`config.mk`:
```
export PLATFORM = asap7
export DESIGN_NAME = data_memory_access_unit
export DESIGN_NICKNAME = d
export VERILOG_FILES = /design/src/rtl/data_memory_access_unit.sv
export SDC_FILE = /design/constraint.sdc
export NUM_CORES = 1
export LEC_CHECK = 0
export ABC_AREA = 1
export BUFFER_PORTS_ARGS = -buffer_cell BUFx2_ASAP7_75t_R
export CAP_MARGIN = 20
export CORE_MARGIN = 2.5
export CORE_UTILIZATION = 53
export CORNER = TC
export CTS_CLUSTER_DIAMETER = 30
export DETAILED_ROUTE_END_ITERATION = 10
export GPL_TIMING_DRIVEN = 0
export PLACE_DENSITY_LB_ADDON = 0.08
export SYNTH_ARGS = -nofsm -noshare
export SYNTH_HDL_FRONTEND = slang
export SYNTH_SLANG_ARGS = --single-unit
```
`constraint.sdc`:
```
# times in ps, capacitances in fF
create_clock -name clk -period 360 [get_ports clk]
set_input_delay 0 -clock clk [delete_from_list [all_inputs] [get_ports clk]]
set_output_delay 0 -clock clk [all_outputs]
set_load 1 [all_outputs]
```
`src/rtl/data_memory_access_unit.sv`:
```
// data_memory_access_unit: MEM-stage initiator turning one load/store request into a single data memory transaction.
module data_memory_access_unit #(
  parameter int MEM_BYTES = 256
) (
  input  logic        clk,
  input  logic        reset,
  input  logic        reqValid,
  output logic        reqReady,
  input  logic        reqWrite,
  input  logic        reqWord,
  input  logic        reqSigned,
  input  logic [15:0] reqAddress,
  input  logic [15:0] reqData,
  output logic        rspValid,
  output logic [15:0] rspData,
  output logic        rspFault,
  output logic        stall,
  output logic        memWrEnable,
  output logic        memRdEnable,
  output logic [1:0]  memNumberOfByte,
  output logic [15:0] memAddress,
  output logic [15:0] memIn,
  input  logic [15:0] memOut
);
  typedef enum logic [1:0] {IDLE, ISSUE, CAPTURE, RESP} state_t;
  state_t      state_q, state_d;
  logic        wr_q, wr_d, fault_q, fault_d;
  logic [1:0]  nob_q, nob_d;
  logic [15:0] addr_q, addr_d, din_q, din_d, rdata_q, rdata_d;
  logic        accept, fault;
  assign accept = (state_q == IDLE) && reqValid;
  // 17-bit sum so a word access at 0xFFFF faults rather than wrapping to 0
  assign fault  = ({1'b0, reqAddress} + {16'd0, reqWord}) >= 17'(MEM_BYTES);
  always_comb begin
    state_d = state_q;
    wr_d    = wr_q;
    fault_d = fault_q;
    nob_d   = nob_q;
    addr_d  = addr_q;
    din_d   = din_q;
    rdata_d = rdata_q;
    unique case (state_q)
      IDLE:    state_d = reqValid ? (fault ? RESP : ISSUE) : IDLE;
      ISSUE:   state_d = wr_q ? RESP : CAPTURE;
      CAPTURE: state_d = RESP;
      default: state_d = IDLE;
    endcase
    if (accept) begin
      wr_d    = reqWrite;
      fault_d = fault;
      rdata_d = '0;
    end
    if (accept && !fault) begin
      addr_d = reqAddress;
      nob_d  = reqWrite ? (reqWord ? 2'b10 : 2'b01) : (reqWord ? 2'b00 : (reqSigned ? 2'b10 : 2'b01));
      din_d  = reqWrite ? (reqWord ? reqData : {8'h00, reqData[7:0]}) : din_q;
    end
    if (state_q == CAPTURE) rdata_d = memOut;
  end
  always_ff @(posedge clk) begin
    if (reset) begin
      state_q <= IDLE;
      wr_q    <= 1'b0;
      fault_q <= 1'b0;
      nob_q   <= '0;
      addr_q  <= '0;
      din_q   <= '0;
      rdata_q <= '0;
    end else begin
      state_q <= state_d;
      wr_q    <= wr_d;
      fault_q <= fault_d;
      nob_q   <= nob_d;
      addr_q  <= addr_d;
      din_q   <= din_d;
      rdata_q <= rdata_d;
    end
  end
  assign reqReady        = state_q == IDLE;
  assign stall           = reqValid & ~reqReady;
  assign rspValid        = state_q == RESP;
  assign rspFault        = rspValid & fault_q;
  assign rspData         = rdata_q;
  assign memWrEnable     = (state_q == ISSUE) & wr_q;
  assign memRdEnable     = (state_q == ISSUE) & ~wr_q;
  assign memNumberOfByte = nob_q;
  assign memAddress      = addr_q;
  assign memIn           = din_q;
endmodule
```
==> run summary, run 1 <==
* outcome: finished, final reports clean
* total routed wire length on the M2 layer: 385 um
* Clock Skew: 7.416 ps
* area added between synthesis and finish: 40.07%
* cell-internal power: 0.0002794 W
* Synthesis Warnings: 1
* P_leak: 58.15 nW
* maximum net fanout on the critical path: 10
* largest family of logic cells by synthesized area: simple AND/OR/NAND/NOR gates
* GRT Residual Overflow: 0
* Period Utilization, post-route: 0.7765
* number of global-route vias before repair: 3718
* setup tns final: 0 ps
* hpwl dp: 839.9 um
* global-route wire length before repair: 1747 um
* ranking of synthesized cells by area: DFFHQNx1 (34%), OAI21x1 (8.2%), NOR2x1 (7.3%)
* number of sinks handled by clock tree synthesis: 54
* detailed-route wire length per cell: 1.703 um
* switching power as a share of total power: 0.2852
* Worst setup startpoint: state_q[1]
* netlist area before placement: 45.74 sq um
* register-to-register setup slack: 80 ps
* worst setup path end: memIn[6]
* Seq. cell area: 15.75 sq um
* H-tree levels: 2
* Clk network pwr share: 0.265
* core region area: 82.27 sq um
* post-CTS clock slew at the launch and capture registers of the worst setup and hold paths: 48 ps
* overall power: 0.0003910 W
* WL M3: 555 um
* maximum achievable frequency: 3.577 GHz
* min Tclk post-route: 279.6 ps
* Max-Cap Viols: 0
* total number of nets in the final design: 637
* maximum number of buffers from clock root to sink: 2
* die footprint: 204.2 sq um
* detailed-router iteration count before antenna repair: 4
* post-detailed-route via-to-cell ratio: 5.782
* worst-case reg-to-reg path depth: 8
* XOR/XNOR Fraction of Synth Area: 0.01403
* required time reported for the critical path endpoint: 409 ps
* Setup WS pre-CTS: 63.32 ps
* synthesized-area fraction occupied by ao, oa, aoi and oai cells: 0.1747
* net switching component of the power: 0.0001115 W
* clock tree from TritonCTS: done
* worst IR drop on VDD: 0.003004 V
* path type of the worst min-delay path: input port to flop
* pin count of the biggest net entering global routing: 17
* R2R Path End: memIn[6]
* kind of start point of the critical path: flop
* total number of vias: 3758
* Adder-Cell Fraction of Synth Area: 0
* Worst setup EP type: flop
* Critical Path AT: 329 ps
* Final Max Slew Viols: 0
* placer's final routability congestion estimate: 0.5058
* power density over cell area: 6104 nW/um^2
* sequential element share of the synthesized area: 0.3443
* final antenna-violating net count: 0
* Gate power share: 0.260
* Top Metal Used: M5
* post-synthesis simple-gate area fraction: 0.3542
* worst max-slew margin expressed relative to the limit: 0.7793
* critical register-to-register path startpoint: state_q[1]
* kind of critical path: flop to flop
* Starting Density: 0.5559
* synthesized flop and latch total: 54
* largest area contributor in the synthesized netlist: DFFHQNx1
* RSZ-0062 raised after global routing: false
* gate count of the mapped netlist: 364
* fin worst setup slack: 80.44 ps
* die width: 14.29 um
* Worst-Skew Late Latency: 61 ps
* Detailed Route WL: 1107 um
* root buffer cell: BUFx2
* total track usage: 0.06443
* hold violation count in the final report: 0
* count of different cell masters after synthesis: 25
* share of power burned in registers: 0.475
* total clock buffers created by CTS: 5
* top library cells by usage in the layout, fill and taps aside: BUFx2 (229), INVx1 (74), DFFHQNx1 (54), NOR2x1 (38), OAI21x1 (32)
* fraction of post-synthesis cell area in the top cell type by area: 0.3443
* antenna diode count: 0
* area used by multi-input combinational logic: 24.83 sq um
* most common library cell in the layout ignoring fill and taps: BUFx2
* post-detailed-route DRC marker count: 0
* wire length on M4: 93 um
* average footprint of a synthesized cell: 0.1257 sq um
* Initial DRC Count: 65
* number of fillers in the final layout: 435
* ports placed on the boundary: 110
* Final setup viols: 0
* standard-cell rows: 33
* Die Height: 14.29 um
* proportion of layout cells with a drive suffix above 1: 0.5240
* net count after synthesis: 418
* transition time at the pin with the least slew margin: 70.62 ps
* Port Buf Inserts: 108
[stage by stage]
step           hold WS (ps)    util  std cells  cell area (sq um)
3_5_place_dp          27.24  0.6750        538              55.54
4_1_cts              0.6737  0.7769        648              63.92
5_1_grt            0.003199  0.7787        650              64.06
2_1_floorplan         8.402       -        364              45.74
6_report              1.545  0.7787        650              64.06
3_3_place_gp          26.83  0.6750        538              55.54
[metal layers]
layer | vias to the layer above | global-route usage
M1 | 1572 | -
M2 | 1912 | 0.1215
M4 | 67 | 0.02351
M7 | - | 0
M6 | 0 | 0
M5 | 0 | 0.02509
M3 | 207 | 0.1403
[worst max-delay path, stage by stage (launching register included)]
cell and delay, ps:
DFFHQNx1 58, BUFx2 30, AND2x4 26, AND3x1 39
INVx1 23, NOR3x2 34, BUFx12f 29, NOR2x1 16
NOR2x2 12
[cells in the mapped netlist, drive strengths merged]
cell type / instances
DFFHQN: 54
XOR2: 2
BUF: 17
INV: 75
AND3: 14
NOR2: 55
AOI21: 14
OA21: 4
NAND3: 14
AO21: 4
NAND2: 26
OAI21: 32
AND2: 28
AO32: 16
NOR3: 7
XNOR2: 2
[power by group through the flow]
stage	clock network [W]	registers, W	logic, W
2_1_floorplan	0	0.000194	0.0000571
3_3_place_gp	0	0.000194	0.0000823
3_5_place_dp	0	0.000194	0.0000828
4_1_cts	0.000104	0.000186	0.000101
5_1_grt	0.000109	0.000186	0.000107
6_report	0.000103	0.000186	0.000102
[worst min-delay path by stage]
stage                             start             to  slack [ps]  depth (start not counted)
after floorplan              reqData[0]       memIn[0]           8                          2
after global placement       reqData[5]       memIn[5]          27                          3
after detailed placement     reqData[5]       memIn[5]          27                          3
after CTS                 reqAddress[7]  memAddress[7]         0.7                          5
after global routing      reqAddress[7]  memAddress[7]       0.003                          5
final                     reqAddress[7]  memAddress[7]           2                          5
[what timing repair did]
action,in CTS,in global routing
gates resized for setup,0,0
hold buffers,102,2
endpoints found under the hold margin,46,2
setup buffers,0,0
[flip-flops by register name (all words and copies together) (netlist names)]
| signal | flops |
|---|---|
| state_q | 2 |
| memNumberOfByte | 2 |
| wr_q | 1 |
| memAddress | 16 |
| fault_q | 1 |
| memIn | 16 |
| rspData | 16 |
[logic make-up after synthesis]
kind of cell / Yosys count
AND/OR/NAND/NOR: 144
buffers and inverters: 92
AO/OA/AOI/OAI: 70
flip-flops: 54
XOR/XNOR: 4
[final cells by class]
cell class / instances / share of cell area
clock inverter: 1 / 0.001138
tap: 66 / 0.03004
clock buffer: 7 / 0.01365
timing repair buffer: 212 / 0.2412
sequential: 54 / 0.2458
inverter: 75 / 0.05143
buffer: 17 / 0.02913
multi-input combinational: 218 / 0.3876
Power figures use the tool's default switching activity.
==> run 2: changes to the inputs <==
==> constraint.sdc (replaced) <==
# times in ps, capacitances in fF
create_clock -name clk -period 269 [get_ports clk]
set_input_delay 0 -clock clk [delete_from_list [all_inputs] [get_ports clk]]
set_output_delay 0 -clock clk [all_outputs]
set_load 1 [all_outputs]
==> run summary, run 2 (synthesis results as in run 1) <==
* outcome: finished, final reports clean
* post-detailed-route DRC marker count: 0
* Port Buf Inserts: 108
* worst max-slew margin expressed relative to the limit: 0.7990
* standard-cell rows: 33
* critical register-to-register path startpoint: state_q[1]
* maximum net fanout on the critical path: 10
* Max-Cap Viols: 0
* Initial DRC Count: 80
* Worst setup EP type: flop
* detailed-route wire length per cell: 1.688 um
* antenna diode count: 0
* Setup WS pre-CTS: -27.68 ps
* Starting Density: 0.5559
* number of global-route vias before repair: 3764
* transition time at the pin with the least slew margin: 64.33 ps
* final antenna-violating net count: 0
* total number of vias: 3719
* post-detailed-route via-to-cell ratio: 5.722
* R2R Path End: memIn[6]
* clock tree from TritonCTS: done
* proportion of layout cells with a drive suffix above 1: 0.5257
* worst IR drop on VDD: 0.003259 V
* total routed wire length on the M2 layer: 369 um
* setup tns final: 0 ps
* maximum achievable frequency: 3.916 GHz
* final standard cell area without fillers: 64.17 sq um
* ports placed on the boundary: 110
* kind of start point of the critical path: flop
* kind of critical path: flop to flop
* min Tclk post-route: 255.3 ps
* top library cells by usage in the layout, fill and taps aside: BUFx2 (227), INVx1 (74), DFFHQNx1 (54), NOR2x1 (38), OAI21x1 (32)
* required time reported for the critical path endpoint: 317 ps
* register-to-register setup slack: 14 ps
* post-CTS clock slew at the launch and capture registers of the worst setup and hold paths: 48 ps
* total track usage: 0.06489
* number of sinks handled by clock tree synthesis: 54
* Worst Hold Launch: reqAddress[2]
* H-tree levels: 2
* root buffer cell: BUFx2
* RSZ-0062 raised after global routing: false
* WL M3: 558 um
* worst-case reg-to-reg path depth: 8
* Hold Path End: memAddress[2]
* wire length on M4: 101 um
* placer's final routability congestion estimate: 0.5058
* most common library cell in the layout ignoring fill and taps: BUFx2
* Worst-Skew Late Latency: 59 ps
* total number of nets in the final design: 637
* die width: 14.29 um
* Detailed Route WL: 1097 um
* fin worst setup slack: 13.66 ps
* GRT Residual Overflow: 0
* Period Utilization, post-route: 0.9492
* die footprint: 204.2 sq um
* Critical Path AT: 303 ps
* placed instance area: 55.54 sq um
* hold violation count in the final report: 0
* path type of the worst min-delay path: input port to flop
* maximum number of buffers from clock root to sink: 2
* Final setup viols: 0
* pin count of the biggest net entering global routing: 17
* core region area: 82.27 sq um
* total clock buffers created by CTS: 5
* Clock Skew: 6.205 ps
* Final Max Slew Viols: 0
* Final Util: 0.7799
* area added between synthesis and finish: 40.29%
* P_leak: 58.49 nW
* power density over cell area: 8137 nW/um^2
* detailed-router iteration count before antenna repair: 4
* cell depth of the worst hold path: 5
* Die Height: 14.29 um
* global-route wire length before repair: 1757 um
* hpwl dp: 839.9 um
==> run 2: metal layers <==
layer,vias to the layer above,part of all wire,GRT usage
M1,1572,-,-
M2,1875,0.34,0.1197
M3,203,0.51,0.1423
M4,69,0.092,0.02654
M5,0,0.062,0.02412
M6,0,0,0
M7,-,0,0
==> run 2: metrics by stage <==
stage          power (W)  instances  hold WS (ps)
4_1_cts        0.0005227        648        0.6738
2_1_floorplan  0.0003362        364         8.402
6_report       0.0005221        650         2.454
3_5_place_dp   0.0003708        538         27.24
3_3_place_gp   0.0003701        538         26.83
5_1_grt        0.0005383        650        0.1831
==> run 2: layout make-up <==
type,instances,area [sq um]
inverter,75,3.295
clock inverter,1,0.07290
fill,421,18.11
timing repair buffer,212,15.53
clock buffer,7,0.8748
tap,66,1.925
multi-input combinational,218,24.84
buffer,17,1.881
sequential,54,15.75
==> run 2: report_power, final <==
part	internal (W)	total, W	switching (W)
registers	0.000247	0.000249	0.00000223
logic	0.0000667	0.000136	0.0000692
clock network	0.0000611	0.000137	0.0000763
==> run 2: worst max-delay path by stage <==
stage                  start   endpoint  cells after the start
4_1_cts           state_q[1]   memIn[6]                      8
6_report          state_q[1]   memIn[6]                      8
5_1_grt           state_q[1]   memIn[6]                      8
2_1_floorplan     state_q[1]   memIn[6]                      8
3_5_place_dp   reqAddress[8]  memIn[13]                     13
3_3_place_gp   reqAddress[5]  memIn[13]                     13
==> run 2: what timing repair did <==
action	4_1_cts	5_1_grt
gates resized for setup	0	2
endpoints found under the setup margin	10	17
pin swaps	1	0
hold buffers	101	2
setup buffers	1	0
cloned	0	0
endpoints found under the hold margin	46	2
==> run 2: worst max-delay path, cell delays in order (launching register included) <==
cell and delay (ps):
DFFHQNx1 58, BUFx2 30, AND2x4 26, AND3x2 36, INVx1 19, NOR3x2 19, BUFx12f 24, NOR2x1 16
NOR2x2 12
